--- config.mk ---
export PLATFORM = ihp-sg13g2
export DESIGN_NAME = fifo_sync
export DESIGN_NICKNAME = d
export VERILOG_FILES = /design/src/rtl/fifo_ram.sv /design/src/rtl/fifo_sync.sv
export SDC_FILE = /design/constraint.sdc
export NUM_CORES = 1
export LEC_CHECK = 0
export ABC_CLOCK_PERIOD_IN_PS = 3800
export BUFFER_PORTS_ARGS = -buffer_cell sg13g2_buf_1
export CORE_MARGIN = 35
export CORE_UTILIZATION = 55
export DETAILED_ROUTE_END_ITERATION = 16
export PLACE_DENSITY = 0.84
export RECOVER_POWER = 25
export SLEW_MARGIN = 20
export SYNTH_ARGS = -nofsm -noshare
export SYNTH_HDL_FRONTEND = slang
export SYNTH_SLANG_ARGS = --single-unit
--- constraint.sdc ---
create_clock -name clk -period 3.8 [get_ports clk]
set_clock_uncertainty 0.1 [all_clocks]
set_input_delay 0.38 -clock clk [delete_from_list [all_inputs] [get_ports clk]]
set_output_delay 0.38 -clock clk [all_outputs]
set_load 0.1 [all_outputs]
--- src/rtl/fifo_ram.sv ---
// fifo_ram: D x W two-port storage array for the synchronous FIFO.
//   clk    : write clock (rising edge)
//   we     : write enable; din is stored at wraddr on the rising edge
//   wraddr : write address
//   rdaddr : read address
//   din    : write data
//   dout   : combinational read data, mem[rdaddr], zero-cycle latency
// Contents are intentionally not reset.
module fifo_ram #(
    parameter int unsigned W  = 8,
    parameter int unsigned D  = 4,
    localparam int unsigned AW = $clog2(D)
) (
    input  logic          clk,
    input  logic          we,
    input  logic [AW-1:0] wraddr,
    input  logic [AW-1:0] rdaddr,
    input  logic [W-1:0]  din,
    output logic [W-1:0]  dout
);

    logic [W-1:0] mem_q [D];

    // Clocked write port.
    always_ff @(posedge clk) begin
        if (we) begin
            mem_q[wraddr] <= din;
        end
    end

    // Combinational read port.
    assign dout = mem_q[rdaddr];

endmodule

--- src/rtl/fifo_sync.sv ---
// fifo_sync: single-clock first-word-fall-through FIFO.
//   clk   : clock, all state updates on rising edge
//   rst   : synchronous active-high reset (pointers and pulses only)
//   push  : write request; din captured when accepted
//   din   : write data
//   pop   : read request; head word discarded when accepted
//   dout  : head word, valid while empty=0
//   empty : count == 0
//   full  : count == D
//   count : stored words, 0..D
//   ovf   : one-cycle pulse after a rejected push
//   unf   : one-cycle pulse after a rejected pop
module fifo_sync #(
    parameter int unsigned W  = 8,
    parameter int unsigned D  = 4,
    localparam int unsigned DW = $clog2(D)
) (
    input  logic          clk,
    input  logic          rst,
    input  logic          push,
    input  logic [W-1:0]  din,
    input  logic          pop,
    output logic [W-1:0]  dout,
    output logic          empty,
    output logic          full,
    output logic [DW:0]   count,
    output logic          ovf,
    output logic          unf
);

    localparam int unsigned PW = DW + 1;

    // Pointers carry one extra wrap bit so full and empty are distinguishable.
    logic [PW-1:0] wr_q, wr_d;
    logic [PW-1:0] rd_q, rd_d;
    logic          ovf_q, ovf_d;
    logic          unf_q, unf_d;
    logic          push_ok;
    logic          pop_ok;

    // Flags decoded from the pointer registers.
    assign empty = (wr_q == rd_q);
    assign full  = (wr_q[DW-1:0] == rd_q[DW-1:0]) && (wr_q[DW] != rd_q[DW]);
    assign count = wr_q - rd_q;

    // Acceptance, pointer advance and error pulses.
    always_comb begin
        push_ok = 1'b0;
        pop_ok  = 1'b0;
        wr_d    = wr_q;
        rd_d    = rd_q;
        ovf_d   = 1'b0;
        unf_d   = 1'b0;

        // A simultaneous pop frees the slot, so a push into a full FIFO is
        // still accepted in that case.
        push_ok = push && (!full || pop);
        pop_ok  = pop && !empty;

        if (push_ok) begin
            wr_d = wr_q + PW'(1);
        end
        if (pop_ok) begin
            rd_d = rd_q + PW'(1);
        end

        ovf_d = push && full && !pop;
        unf_d = pop && empty;
    end

    // State registers with synchronous reset.
    always_ff @(posedge clk) begin
        if (rst) begin
            wr_q  <= '0;
            rd_q  <= '0;
            ovf_q <= 1'b0;
            unf_q <= 1'b0;
        end else begin
            wr_q  <= wr_d;
            rd_q  <= rd_d;
            ovf_q <= ovf_d;
            unf_q <= unf_d;
        end
    end

    assign ovf = ovf_q;
    assign unf = unf_q;

    // Reset blocks RAM writes so a push during reset leaves storage untouched.
    fifo_ram #(
        .W (W),
        .D (D)
    ) u_ram (
        .clk    (clk),
        .we     (push_ok && !rst),
        .wraddr (wr_q[DW-1:0]),
        .rdaddr (rd_q[DW-1:0]),
        .din    (din),
        .dout   (dout)
    );

endmodule

Yosys cells after proc, flatten, opt, wreduce, memory -nomap -nowiden --
Memories as Yosys holds them, arrays and structs flattened. A register that Yosys moved wholly into a read port is not among the register bits. Cells that the tools add are included.
Word-level totals: output and inout bits 15, memory bits (writable) 32, input port bits 12, memories 1, word-level logic and storage cells 27, bits in registers 8
Memory list:
- u_ram.mem_q | words 4, width 8, read ports 1, clocked after memory_dff 1, wr ports 1, RTL line fifo_ram.sv:22 | logic [W-1:0] mem_q [D];
Cells by class: equality and inequality tests 3, reductions and logical operators 12, add/sub/neg operators 3, muxes and demuxes 4
Operators by type and width (number):
- $logic_and 1x1->1 | 7
- $add 3x1->3 const B | 2
- $logic_not 1->1 | 4
- $mux 2 | 2
- $eq 3x3->1 | 1
- $sub 3x3->3 | 1
- $eq 2x2->1 | 1
- $mux 1 | 2
- $logic_or 1x1->1 | 1
- $ne 1x1->1 | 1

Longest topological paths before layout --
Gate-level depths: netlist (run 1).
depth after elaboration 8, depth in mapped cells 6, depth with buffers taken out 4

Modules after synthesis --
A second synthesis (run 1) with hierarchy kept.
Second synthesis, totals: cells, all modules 136, area, all modules 3422.0 um^2
By module, submodules not included:
- fifo_ram | cells an instance 83, area each 2561.9 um^2, times used 1
- fifo_sync | cells an instance 53, area each 860.0 um^2, times used 1

Least setup slack after synthesis (run 1) --
OpenSTA, ideal clock, no wires.
path type flip-flop to output port, from register wr_q[1], to output port count[1], arrival 1.081 ns, slack 2.239 ns, stages on the path, launching flop included 4, required time 3.320 ns, path buffers 1, cell sequence dfrbpq_1 buf_8 xnor2_1 xnor2_1
Between the ends: cells in the longest elaborated chain, start to end 1
RTL lines:
- start: declaration | RTL line fifo_sync.sv:34 | logic [PW-1:0] wr_q, wr_d;
- start signal: assignment | RTL line fifo_sync.sv:79 | wr_q <= wr_d;
- $sub 3x3->3 | RTL line fifo_sync.sv:44 | assign count = wr_q - rd_q;
- end: declaration | RTL line fifo_sync.sv:26 | output logic [DW:0] count,
Every way passes these cells.

Worst setup path after layout (run 1) --
from register wr_q[1], to memory u_ram.mem_q[1][2]
Between the ends: cells in the longest elaborated chain, start to end 8
RTL lines:
- $eq 2x2->1 | RTL line fifo_sync.sv:43 | assign full = (wr_q[DW-1:0] == rd_q[DW-1:0]) && (wr_q[DW] != rd_q[DW]);
- $logic_and 1x1->1 | RTL line fifo_sync.sv:43
- $logic_not 1->1 | RTL line fifo_sync.sv:57 | push_ok = push && (!full || pop);
- $logic_or 1x1->1 | RTL line fifo_sync.sv:57
- $logic_and 1x1->1 | RTL line fifo_sync.sv:57
- $logic_and 1x1->1 | RTL line fifo_sync.sv:95 | .we (push_ok && !rst),
- $mux 1 | RTL line fifo_ram.sv:26 | if (we) begin
- $mux 1 (implied by the code) | RTL line fifo_ram.sv:27 | mem_q[wraddr] <= din;
- end: declaration | RTL line fifo_ram.sv:22
Several ways; a longest one is shown, not always the timed one.

==> flow_results.xml, run 1 <==
<?xml version="1.0" encoding="UTF-8"?>
<metrics>
  <group name="pwr">
    <metric name="intPower" unit="mW">0.9106</metric>
    <metric name="netSwitchingPower" unit="mW">0.3386</metric>
    <metric name="seq_pwr_share" unit="%">60.9</metric>
    <metric name="power_density" unit="mW/mm2">299.8</metric>
    <metric name="max-vdd-ir-drop" unit="uV">1180</metric>
    <metric name="comb_power_share" unit="%">23.6</metric>
    <metric name="sw_frac_of_total" unit="%">27.10</metric>
    <metric name="report.power.total" unit="mW">1.249</metric>
    <metric name="power.leakage" unit="nW">143.6</metric>
    <metric name="clkPwrFrac" unit="%">15.5</metric>
  </group>
  <group name="clocking">
    <metric name="clk_tree_root_cell" unit="">buf_4</metric>
    <metric name="post_cts.resized_instances" unit="">0</metric>
    <metric name="clk_pin_slew_worst_paths" unit="ns">0.04</metric>
    <metric name="cts_tree" unit="">done</metric>
    <metric name="postCtsSetupRepairBufs" unit="">0</metric>
    <metric name="numClockSinks" unit="">42</metric>
    <metric name="ctsHtreeMaxLevel" unit="">3</metric>
    <metric name="worst_skew_pair.late_latency" unit="ns">0.23</metric>
    <metric name="numCtsBuffers" unit="">9</metric>
    <metric name="cts-root-to-sink-buffers" unit="">2</metric>
    <metric name="cts-hold-fix-buffers" unit="">0</metric>
  </group>
  <group name="die">
    <metric name="die_area" unit="mm2">0.02276</metric>
    <metric name="row_count" unit="">20</metric>
    <metric name="ioPinCount" unit="">27</metric>
    <metric name="die_h" unit="um">150.9</metric>
    <metric name="initial_utilization" unit="%">59.02</metric>
    <metric name="placeableCoreArea" unit="mm2">0.006096</metric>
    <metric name="die_width" unit="um">150.9</metric>
    <metric name="floorplan.tapcells" unit="">0</metric>
  </group>
  <group name="global_routing">
    <metric name="track_usage" unit="%">3.842</metric>
    <metric name="number_of_global_route_vias_before_repair" unit="">1373</metric>
    <metric name="grt_start_max_net_pins" unit="">9</metric>
    <metric name="wire_length_of_the_first_global_routing_pass" unit="um">9360</metric>
    <metric name="grt_overflow" unit="">0</metric>
    <metric name="grt_antenna_before_repair" unit="">0</metric>
  </group>
  <group name="synth">
    <metric name="synth.lib_cells_used.distinct" unit="">25</metric>
    <metric name="synth_top_cells_by_area" unit="">dfrbpq_1, mux2_1, mux4_1</metric>
    <metric name="synth.yosys.seq_area_share" unit="%">57.19</metric>
    <metric name="yosysTopAreaCellShare" unit="%">57.19</metric>
    <metric name="syn-mean-instance-area" unit="um2">25.70</metric>
    <metric name="netlist.top_cell.by_area" unit="">dfrbpq_1</metric>
    <metric name="mapped_area" unit="mm2">0.003598</metric>
    <metric name="synth_warnings" unit="">1</metric>
    <metric name="synthesis.instances" unit="">140</metric>
    <metric name="ys_seq_elements" unit="">42</metric>
  </group>
  <group name="worst_setup_path">
    <metric name="critPathLaunchType" unit="">flip-flop</metric>
    <metric name="path_class" unit="">reg2reg</metric>
    <metric name="cp-end-kind" unit="">flip-flop</metric>
    <metric name="crit_fanout" unit="">7</metric>
    <metric name="worst-endpoint-arrival" unit="ns">1.94</metric>
    <metric name="cp.required" unit="ns">3.81</metric>
  </group>
  <group name="detailed_routing">
    <metric name="route.antenna.remaining_nets" unit="">0</metric>
    <metric name="drt_drc_violations_left" unit="">0</metric>
    <metric name="dr.first_iter.drc_count" unit="">77</metric>
    <metric name="wl_per_cell" unit="um">27.97</metric>
    <metric name="vias_per_cell" unit="">5.601</metric>
    <metric name="drt_pass1_iterations" unit="">4</metric>
    <metric name="overall_via_count_from_detail_route" unit="">1221</metric>
    <metric name="routed_wl" unit="um">6097</metric>
  </group>
  <group name="sta">
    <metric name="worstMarginPinSlew" unit="ns">0.6501</metric>
    <metric name="max_clock_freq" unit="MHz">517.2</metric>
    <metric name="worst_slack" unit="ns">1.866</metric>
    <metric name="final_max_slew_viol_count" unit="">0</metric>
    <metric name="setup_viol" unit="">0</metric>
    <metric name="final.period_utilization" unit="%">50.88</metric>
    <metric name="fin_crit" unit="ns">1.934</metric>
    <metric name="drv_fanout" unit="">0</metric>
    <metric name="relSlewSlack" unit="%">74.07</metric>
    <metric name="grt_setup_unrepaired" unit="">no</metric>
    <metric name="fin_setup_tns" unit="ns">0</metric>
    <metric name="finalHoldViolations" unit="">0</metric>
  </group>
  <group name="place">
    <metric name="placement.cell_area" unit="mm2">0.004015</metric>
    <metric name="detailedPlace.worstSlack" unit="ns">2.070</metric>
    <metric name="placement.io_buffers" unit="">26</metric>
    <metric name="post-dp-hpwl" unit="um">4704</metric>
    <metric name="globalplace.congestion" unit="">0.4958</metric>
  </group>
  <group name="cells_and_area">
    <metric name="final_layout_net_count" unit="">226</metric>
    <metric name="flow.area_growth_from_synthesis" unit="%">15.83</metric>
    <metric name="antenna_cells" unit="">0</metric>
    <metric name="final_area" unit="mm2">0.004168</metric>
    <metric name="final.fill_count" unit="">278</metric>
    <metric name="final_layout_size_suffix_gt1_share" unit="%">5.505</metric>
  </group>
  <group name="outcome">
    <metric name="status" unit="">complete, no violations</metric>
  </group>
  <group name="worst_hold_path">
    <metric name="min-delay-path-class" unit="">reg2reg</metric>
  </group>
  <group name="job">
    <metric name="maximum_capacitance_violations" unit="">0</metric>
  </group>
</metrics>
-- power groups by stage --
stage               Combinational (mW)  Sequential [mW]  Clock (mW)
floorplan                        0.265            0.749           0
global placement                 0.292            0.763           0
detailed placement               0.297            0.769           0
CTS                              0.299            0.762       0.197
global route                     0.310            0.767       0.214
finish                           0.295            0.761       0.193
-- registers in the layout, indices dropped and copies added, names as in the netlist, named ones only --
register,cells
unf,1
wr_q,3
rd_q,3
ovf,1
u_ram.mem_q,32
-- per-layer routing --
layer | share of wire, % | vias up | global-route usage, % | wire [um]
Metal1 | - | 658 | - | -
Metal2 | 59 | 540 | 10.28 | 3600
Metal4 | 1.2 | 0 | 0 | 73
Metal5 | 0 | - | 0 | 0
Metal3 | 40 | 23 | 5.598 | 2423
-- metrics by stage --
step	hold slack, ns	util (%)	std cells
global placement	0.2080	65.86	203
finish	0.2241	68.36	218
detailed placement	0.2092	65.86	203
CTS	0.2243	68.54	218
global route	0.2342	68.36	218
floorplan	0.1986	-	181
-- cell usage after synthesis, drive strengths merged --
cell    number
nor2b        5
or3          1
dfrbpq      42
mux4         8
xnor2        5
tiehi        1
nand3        3
nor2         5
and4         1
nand2        2
o21ai        3
nand2b       3
buf          7
a21o         1
mux2        36
nor4         3
inv          5
a21oi        2
nor3         1
nand4        3
xor2         1
nand3b       1
and3         1
-- logic make-up (layout without fill, tap and decap cells) --
family                 after synthesis  in the layout  synth area share (%)
buffers and inverters               12             49                 3.278
flip-flops                          42             42                 57.19
XOR/XNOR                             6              6                 2.421
AO/OA/AOI/OAI                        6              6                 1.614
multiplexers                        44             44                 26.63
AND/OR/NAND/NOR                     29             29                 8.674
other                                1             42                0.2017
-- final cells by class --
cell class                 instances  area [um2]  share of cell area (%)
multi-input combinational         85        1404                   33.70
clock buffer                       9       130.6                   3.135
inverter                           5       27.22                  0.6530
sequential                        42        2058                   49.37
clock inverter                     6       32.66                  0.7836
timing repair buffer              29       210.5                   5.050
tie                               42       304.8                   7.314
-- layout by cell type, fill, tap and decap left out, drive strengths merged, types with 2 or more instances in the layout --
master	netlist	routed
buf	7	38
nand3	3	3
xnor2	5	5
nand2	2	2
nor2	5	5
nand4	3	3
dfrbpq	42	42
nand2b	3	3
a21oi	2	2
tiehi	1	42
mux2	36	36
nor2b	5	5
inv	5	11
mux4	8	8
nor4	3	3
o21ai	3	3
-- worst paths after layout --
| path | slack [ns] | from | endpoint | depth (start not counted) |
|---|---|---|---|---|
| hold / removal | 0.22 | u_ram.mem_q[1][7] | u_ram.mem_q[1][7] | 1 |
| setup / recovery | 1.87 | wr_q[1] | u_ram.mem_q[1][2] | 5 |
| hold reg to reg | 0.22 | u_ram.mem_q[1][7] | u_ram.mem_q[1][7] | 1 |
| setup reg to reg | 1.87 | wr_q[1] | u_ram.mem_q[1][2] | 5 |
-- critical path: stages, from the launching register on --
cell	delay, ns
dfrbpq_1	0.28
xnor2_1	0.18
and4_1	0.21
nor4_1	0.56
buf_1	0.29
mux2_1	0.20
No activity file was read; power rests on OpenSTA's default activity.
==> run 2: changes to the inputs <==
ABC_AREA = 1   (was unset)
ABC_CLOCK_PERIOD_IN_PS = 1800   (was 3800)
CORE_ASPECT_RATIO = 1.75   (was unset)
PLACE_DENSITY = 0.83   (was 0.84)
clock period = 1.8 ns   (was 3.8 ns; I/O delays follow)
==> run 2 against run 1 <==
  * Combinational power rose to 2.6 times the previous value
  * Sequential power up 110%
  * Die area up 9.2%
  * First-iteration DRC count up 25%
  * Final cell count up 57%
  * Sequential share of layout area down 4.4 points
  * Worst hold slack worse by 0.17 ns
==> flow_results.xml, run 2 <==
<?xml version="1.0" encoding="UTF-8"?>
<metrics>
  <group name="worst_setup_path">
    <metric name="cp-end-kind" unit="">primary output</metric>
    <metric name="worst-r2r-cell-count" unit="">6</metric>
    <metric name="critPathLaunchType" unit="">flip-flop</metric>
    <metric name="path_class" unit="">reg2out</metric>
    <metric name="rr_endpoint" unit="">u_ram.mem_q[0][4]</metric>
    <metric name="timing.critical_path.buf_inv" unit="">2</metric>
    <metric name="timing.critical_path.cells" unit="">xor2_1 &gt; nor2_2 &gt; nand2_1 &gt; inv_1 &gt; buf_1</metric>
    <metric name="worst-endpoint-arrival" unit="ns">1.29</metric>
    <metric name="cp.required" unit="ns">1.52</metric>
    <metric name="timing.reg2reg.setup_slack" unit="ns">0.36</metric>
    <metric name="critPathMaxStageDelay" unit="ns">0.35</metric>
    <metric name="cpLargestDelayFamily" unit="">buffers and inverters</metric>
    <metric name="r2r-start" unit="">wr_q[1]</metric>
    <metric name="crit_fanout" unit="">8</metric>
    <metric name="worst_path_max_delay_cell" unit="">buf_1</metric>
  </group>
  <group name="die">
    <metric name="die_h" unit="um">184.0</metric>
    <metric name="die_area" unit="mm2">0.02487</metric>
    <metric name="ioPinCount" unit="">27</metric>
    <metric name="die_width" unit="um">135.1</metric>
    <metric name="initial_utilization" unit="%">57.50</metric>
    <metric name="row_count" unit="">29</metric>
    <metric name="floorplan.tapcells" unit="">0</metric>
    <metric name="placeableCoreArea" unit="mm2">0.007103</metric>
  </group>
  <group name="detailed_routing">
    <metric name="routed_wl" unit="um">7827</metric>
    <metric name="wl_per_cell" unit="um">22.89</metric>
    <metric name="overall_via_count_from_detail_route" unit="">1909</metric>
    <metric name="dr.first_iter.drc_count" unit="">96</metric>
    <metric name="drt_drc_violations_left" unit="">0</metric>
    <metric name="drt_pass1_iterations" unit="">4</metric>
    <metric name="vias_per_cell" unit="">5.582</metric>
    <metric name="route.antenna.remaining_nets" unit="">0</metric>
  </group>
  <group name="worst_hold_path">
    <metric name="hold-path-endpoint" unit="">unf</metric>
    <metric name="holdPathStages" unit="">3</metric>
    <metric name="min_from" unit="">pop</metric>
    <metric name="min-delay-path-class" unit="">in2reg</metric>
  </group>
  <group name="global_routing">
    <metric name="number_of_global_route_vias_before_repair" unit="">1841</metric>
    <metric name="grt_overflow" unit="">0</metric>
    <metric name="grt_antenna_before_repair" unit="">0</metric>
    <metric name="track_usage" unit="%">4.624</metric>
    <metric name="grt_start_max_net_pins" unit="">9</metric>
    <metric name="wire_length_of_the_first_global_routing_pass" unit="um">12260</metric>
  </group>
  <group name="clocking">
    <metric name="worst_skew_pair.late_latency" unit="ns">0.23</metric>
    <metric name="post_cts.resized_instances" unit="">0</metric>
    <metric name="postCtsSetupRepairBufs" unit="">0</metric>
    <metric name="cts-hold-fix-buffers" unit="">0</metric>
    <metric name="clk_pin_slew_worst_paths" unit="ns">0.05</metric>
    <metric name="ctsHtreeMaxLevel" unit="">3</metric>
    <metric name="cts-root-to-sink-buffers" unit="">2</metric>
    <metric name="cts_tree" unit="">done</metric>
    <metric name="clk_tree_root_cell" unit="">buf_4</metric>
    <metric name="numCtsBuffers" unit="">9</metric>
    <metric name="numClockSinks" unit="">42</metric>
  </group>
  <group name="sta">
    <metric name="worstMarginPinSlew" unit="ns">0.4394</metric>
    <metric name="setup_viol" unit="">0</metric>
    <metric name="grt_setup_unrepaired" unit="">no</metric>
    <metric name="fin_crit" unit="ns">1.567</metric>
    <metric name="drv_fanout" unit="">0</metric>
    <metric name="final_max_slew_viol_count" unit="">0</metric>
    <metric name="worst_slack" unit="ns">0.2325</metric>
    <metric name="max_clock_freq" unit="MHz">638.0</metric>
    <metric name="finalHoldViolations" unit="">0</metric>
    <metric name="final.period_utilization" unit="%">87.08</metric>
    <metric name="relSlewSlack" unit="%">82.48</metric>
    <metric name="fin_setup_tns" unit="ns">0</metric>
  </group>
  <group name="synth">
    <metric name="synth.lib_cells_used.distinct" unit="">21</metric>
    <metric name="mapped_area" unit="mm2">0.004084</metric>
    <metric name="netlist.top_cell.by_area" unit="">dfrbpq_1</metric>
    <metric name="dominantRegCellSynth" unit="">dfrbpq_1</metric>
    <metric name="synth.most_common_cell" unit="">nand2_1</metric>
    <metric name="synth_top_cells_by_area" unit="">dfrbpq_1, nand2_1, nand4_1</metric>
    <metric name="synth.yosys.seq_area_share" unit="%">50.38</metric>
    <metric name="synthesis.instances" unit="">258</metric>
    <metric name="ys_seq_elements" unit="">42</metric>
    <metric name="synth_common_cells" unit="">nand2_1, dfrbpq_1, nand4_1</metric>
    <metric name="syn-mean-instance-area" unit="um2">15.83</metric>
    <metric name="yosysTopAreaCellShare" unit="%">50.38</metric>
    <metric name="synth_warnings" unit="">1</metric>
  </group>
  <group name="cells_and_area">
    <metric name="final_core_util" unit="%">64.44</metric>
    <metric name="antenna_cells" unit="">0</metric>
    <metric name="max_flop_register" unit="">u_ram.mem_q</metric>
    <metric name="final_layout_size_suffix_gt1_share" unit="%">6.433</metric>
    <metric name="final_common_cell" unit="">nand2_1</metric>
    <metric name="largest_register_ff_count" unit="">32</metric>
    <metric name="layout_top_registers" unit="">u_ram.mem_q (32), rd_q (3), wr_q (3)</metric>
    <metric name="layout.cells.non_filler" unit="">342</metric>
    <metric name="final_layout_net_count" unit="">350</metric>
    <metric name="flow.area_growth_from_synthesis" unit="%">12.08</metric>
    <metric name="most_used_cells_in_the_layout_excluding_fill_and_tap_cells" unit="">nand2_1, dfrbpq_1, tiehi</metric>
  </group>
  <group name="job">
    <metric name="maximum_capacitance_violations" unit="">0</metric>
  </group>
  <group name="pwr">
    <metric name="report.power.total" unit="mW">2.792</metric>
    <metric name="max-vdd-ir-drop" unit="uV">7334</metric>
    <metric name="power_density" unit="mW/mm2">610.0</metric>
    <metric name="power.leakage" unit="nW">171.3</metric>
  </group>
  <group name="place">
    <metric name="placed_cells_incl_taps" unit="">327</metric>
    <metric name="placement.io_buffers" unit="">26</metric>
    <metric name="globalplace.congestion" unit="">0.5105</metric>
    <metric name="post-dp-hpwl" unit="um">6213</metric>
    <metric name="detailedPlace.worstSlack" unit="ns">0.3258</metric>
  </group>
  <group name="outcome">
    <metric name="status" unit="">complete, no violations</metric>
  </group>
</metrics>
[run 2: layout make-up]
class                      count  area [um2]
clock buffer                   9       130.6
clock inverter                 6       32.66
fill                         386        2526
inverter                      10       56.25
multi-input combinational    186        1638
sequential                    42        2058
tie                           42       304.8
timing repair buffer          47       357.4
[run 2: per-layer routing]
| layer | global-route usage, % | vias to the layer above | wire length (um) |
|---|---|---|---|
| Metal2 | 12.65 | 828 | 4357 |
| Metal5 | 0 | - | 34 |
| Metal3 | 6.438 | 52 | 3058 |
| Metal1 | - | 1024 | - |
| Metal4 | 0.03631 | 5 | 376 |
[run 2: report_power, final]
part	internal, mW	switching [mW]
Clock	0.194	0.221
Combinational	0.176	0.601
Sequential	1.52	0.0791
Total	1.89	0.901
[run 2: worst min-delay path, cell delays in order]
cell    delay, ns
buf_1        0.06
inv_1        0.05
nor3_1       0.05
[run 2: cell families (layout without fill, tap and decap cells)]
kind of cell	count (synthesis)	count (layout)	share of synthesized area [%]
AO/OA/AOI/OAI	28	28	6.568
XOR/XNOR	9	9	3.199
buffers and inverters	29	72	9.419
flip-flops	42	42	50.38
other	1	42	0.1777
AND/OR/NAND/NOR	149	149	30.26
[run 2: metrics by stage]
step	instance area, um2	hold slack (ns)
floorplan	4389	0.1327
global placement	4418	0.1764
detailed placement	4418	0.1807
CTS	4581	0.04600
global route	4578	0.03290
finish	4578	0.05208
[run 2: how the worst max path moves through the flow]
stage	start	to	depth (start not counted)
6_report	wr_q[0]	empty	5
5_1_grt	wr_q[0]	empty	5
4_1_cts	wr_q[0]	empty	5
3_5_place_dp	wr_q[1]	u_ram.mem_q[2][3]	6
3_3_place_gp	wr_q[1]	u_ram.mem_q[0][4]	6
2_1_floorplan	wr_q[0]	u_ram.mem_q[0][1]	8
==> run 3: changes to the inputs <==
ABC_CLOCK_PERIOD_IN_PS = 1400   (was 1800)
CORE_UTILIZATION = 52   (was 55)
PLACE_DENSITY = 0.82   (was 0.83)
clock period = 1.4 ns   (was 1.8 ns; I/O delays follow)
==> run 3 against run 2 <==
  * Core utilization about the same
  * Register-to-register slack got worse by 0.28 ns
  * Global-route usage down 0.27 points
  * Worst hold slack got worse by 0.024 ns
  * Critical endpoint is now count[2]
  * Sequential power rose by 28%
  * Combinational power up 54%
==> flow_results.xml, run 3 (synthesis results as in run 2) <==
<?xml version="1.0" encoding="UTF-8"?>
<metrics>
  <group name="detailed_routing">
    <metric name="dr.first_iter.drc_count" unit="">122</metric>
    <metric name="vias_per_cell" unit="">5.591</metric>
    <metric name="route.antenna.remaining_nets" unit="">0</metric>
    <metric name="routed_wl" unit="um">8079</metric>
    <metric name="drt_drc_violations_left" unit="">0</metric>
    <metric name="drt_pass1_iterations" unit="">4</metric>
    <metric name="metal2Wirelength" unit="um">4175</metric>
    <metric name="wl_metal4" unit="um">861</metric>
    <metric name="metal3_wirelength" unit="um">3041</metric>
    <metric name="overall_via_count_from_detail_route" unit="">1996</metric>
    <metric name="wl_per_cell" unit="um">22.63</metric>
  </group>
  <group name="pwr">
    <metric name="power.leakage" unit="nW">189.8</metric>
    <metric name="max-vdd-ir-drop" unit="uV">8171</metric>
    <metric name="power_density" unit="mW/mm2">773.4</metric>
    <metric name="report.power.total" unit="mW">3.772</metric>
  </group>
  <group name="global_routing">
    <metric name="wire_length_of_the_first_global_routing_pass" unit="um">12460</metric>
    <metric name="track_usage" unit="%">4.353</metric>
    <metric name="grt_start_max_net_pins" unit="">9</metric>
    <metric name="grt_use_metal4" unit="%">0.5476</metric>
    <metric name="grt_overflow" unit="">0</metric>
    <metric name="number_of_global_route_vias_before_repair" unit="">1831</metric>
    <metric name="grt_max_usage_layer" unit="">Metal2</metric>
    <metric name="grtUsagemetal3" unit="%">5.896</metric>
    <metric name="groute.layer.metal2.usage" unit="%">11.67</metric>
    <metric name="grt_antenna_before_repair" unit="">0</metric>
  </group>
  <group name="place">
    <metric name="placement.io_buffers" unit="">26</metric>
    <metric name="post-dp-hpwl" unit="um">6525</metric>
    <metric name="globalplace.congestion" unit="">0.5126</metric>
    <metric name="detailedPlace.worstSlack" unit="ns">0.08481</metric>
  </group>
  <group name="cells_and_area">
    <metric name="layout_top_registers" unit="">u_ram.mem_q (32), rd_q (3), wr_q (3)</metric>
    <metric name="final.fill_count" unit="">399</metric>
    <metric name="multiInputGateArea" unit="mm2">0.001658</metric>
    <metric name="flow.area_growth_from_synthesis" unit="%">19.41</metric>
    <metric name="final-seq-area" unit="mm2">0.002061</metric>
    <metric name="largest_register_ff_count" unit="">32</metric>
    <metric name="most_used_cells_in_the_layout_excluding_fill_and_tap_cells" unit="">nand2_1, tiehi, dfrbpq_1, buf_1, nand4_1</metric>
    <metric name="final_layout_size_suffix_gt1_share" unit="%">12.04</metric>
    <metric name="final_layout_net_count" unit="">365</metric>
    <metric name="max_flop_register" unit="">u_ram.mem_q</metric>
    <metric name="final_common_cell" unit="">nand2_1</metric>
    <metric name="antenna_cells" unit="">0</metric>
  </group>
  <group name="clocking">
    <metric name="clk_tree_root_cell" unit="">buf_4</metric>
    <metric name="numCtsBuffers" unit="">9</metric>
    <metric name="worst_skew_pair.late_latency" unit="ns">0.23</metric>
    <metric name="ctsHtreeMaxLevel" unit="">3</metric>
    <metric name="clk_pin_slew_worst_paths" unit="ns">0.04</metric>
    <metric name="numClockSinks" unit="">42</metric>
    <metric name="cts-root-to-sink-buffers" unit="">2</metric>
    <metric name="cts_tree" unit="">done</metric>
  </group>
  <group name="sta">
    <metric name="final.period_utilization" unit="%">95.99</metric>
    <metric name="worst_slack" unit="ns">0.05613</metric>
    <metric name="relSlewSlack" unit="%">83.09</metric>
    <metric name="worstMarginPinSlew" unit="ns">0.4239</metric>
    <metric name="max_clock_freq" unit="MHz">744.1</metric>
    <metric name="final_max_slew_viol_count" unit="">0</metric>
    <metric name="grt_setup_unrepaired" unit="">yes</metric>
    <metric name="drv_fanout" unit="">0</metric>
    <metric name="finalHoldViolations" unit="">0</metric>
    <metric name="fin_crit" unit="ns">1.344</metric>
    <metric name="setup_viol" unit="">0</metric>
  </group>
  <group name="die">
    <metric name="floorplan.tapcells" unit="">0</metric>
    <metric name="ioPinCount" unit="">27</metric>
    <metric name="die_width" unit="um">137.0</metric>
    <metric name="placeableCoreArea" unit="mm2">0.007566</metric>
    <metric name="initial_utilization" unit="%">53.98</metric>
    <metric name="die_h" unit="um">187.2</metric>
    <metric name="die_area" unit="mm2">0.02565</metric>
    <metric name="row_count" unit="">30</metric>
  </group>
  <group name="worst_setup_path">
    <metric name="crit_fanout" unit="">5</metric>
    <metric name="critPathLaunchType" unit="">flip-flop</metric>
    <metric name="critPathMaxStageDelay" unit="ns">0.22</metric>
    <metric name="cpLargestDelayFamily" unit="">XOR/XNOR gates</metric>
    <metric name="cp-end-kind" unit="">primary output</metric>
    <metric name="timing.critical_path.buf_inv" unit="">2</metric>
    <metric name="path_class" unit="">reg2out</metric>
    <metric name="worst-endpoint-arrival" unit="ns">1.10</metric>
    <metric name="timing.critical_path.cells" unit="">xor2_1 &gt; buf_2 &gt; nor2_2 &gt; a21oi_2 &gt; xnor2_1 &gt; buf_8</metric>
    <metric name="cp.required" unit="ns">1.16</metric>
    <metric name="worst_path_max_delay_cell" unit="">dfrbpq_2</metric>
  </group>
  <group name="job">
    <metric name="maximum_capacitance_violations" unit="">0</metric>
  </group>
  <group name="worst_hold_path">
    <metric name="min-delay-path-class" unit="">in2reg</metric>
  </group>
  <group name="outcome">
    <metric name="status" unit="">complete, no violations</metric>
  </group>
</metrics>
## run 3: worst paths after layout
check                                       start                 to  slack, ns  cells after the start
worst max-delay path                      rd_q[1]           count[2]       0.06                      6
worst min-delay path                       din[2]  u_ram.mem_q[1][2]       0.03                      3
worst max register to register            rd_q[0]  u_ram.mem_q[0][2]       0.08                      7
worst min register to register  u_ram.mem_q[2][6]  u_ram.mem_q[2][6]       0.19                      2
## run 3: repair_timing
item | 4_1_cts | 5_1_grt
gates cloned | 0 | 0
pin swaps | 1 | 4
endpoints found under the setup margin | 1 | 23
endpoints found under the hold margin | 1 | 0
setup buffers | 0 | 4
hold buffers | 1 | 0
gates resized for setup | 1 | 6
## run 3: cell type report
cell class              count  area share, %
tie cells                  42          6.250
flip-flops and latches     42          42.26
multi-input cells         186          34.00
repair buffers             62          12.83
inverters                  10          1.302
clock inverters             6         0.6696
clock buffers               9          2.679
## run 3: where the power goes
part	internal, mW	switching (mW)	total [mW]
registers	1.96	0.0950	2.05
clock network	0.249	0.274	0.523
logic	0.385	0.811	1.20
total	2.59	1.18	3.77
## run 3: per-stage QoR
stage	util (%)	area [um2]	setup TNS, ns	cells	hold slack, ns
after floorplan	-	4413	-14.48	299	0.09272
after global placement	61.44	4648	0	337	0.1771
after detailed placement	61.44	4648	0	337	0.1791
after CTS	63.93	4837	0	353	0.01343
after global routing	64.46	4877	-0.01914	357	0.009734
final	64.46	4877	0	357	0.02820
## run 3: tightest hold or removal path: stages
cell and delay [ns]:
buf_1 0.08, nand4_1 0.05, nand2_1 0.05
## run 3: layer usage
layer | part of all wire (%) | vias up
Metal1 | - | 1060
Metal2 | 52 | 830
Metal3 | 38 | 104
Metal4 | 11 | 2
Metal5 | 0 | -
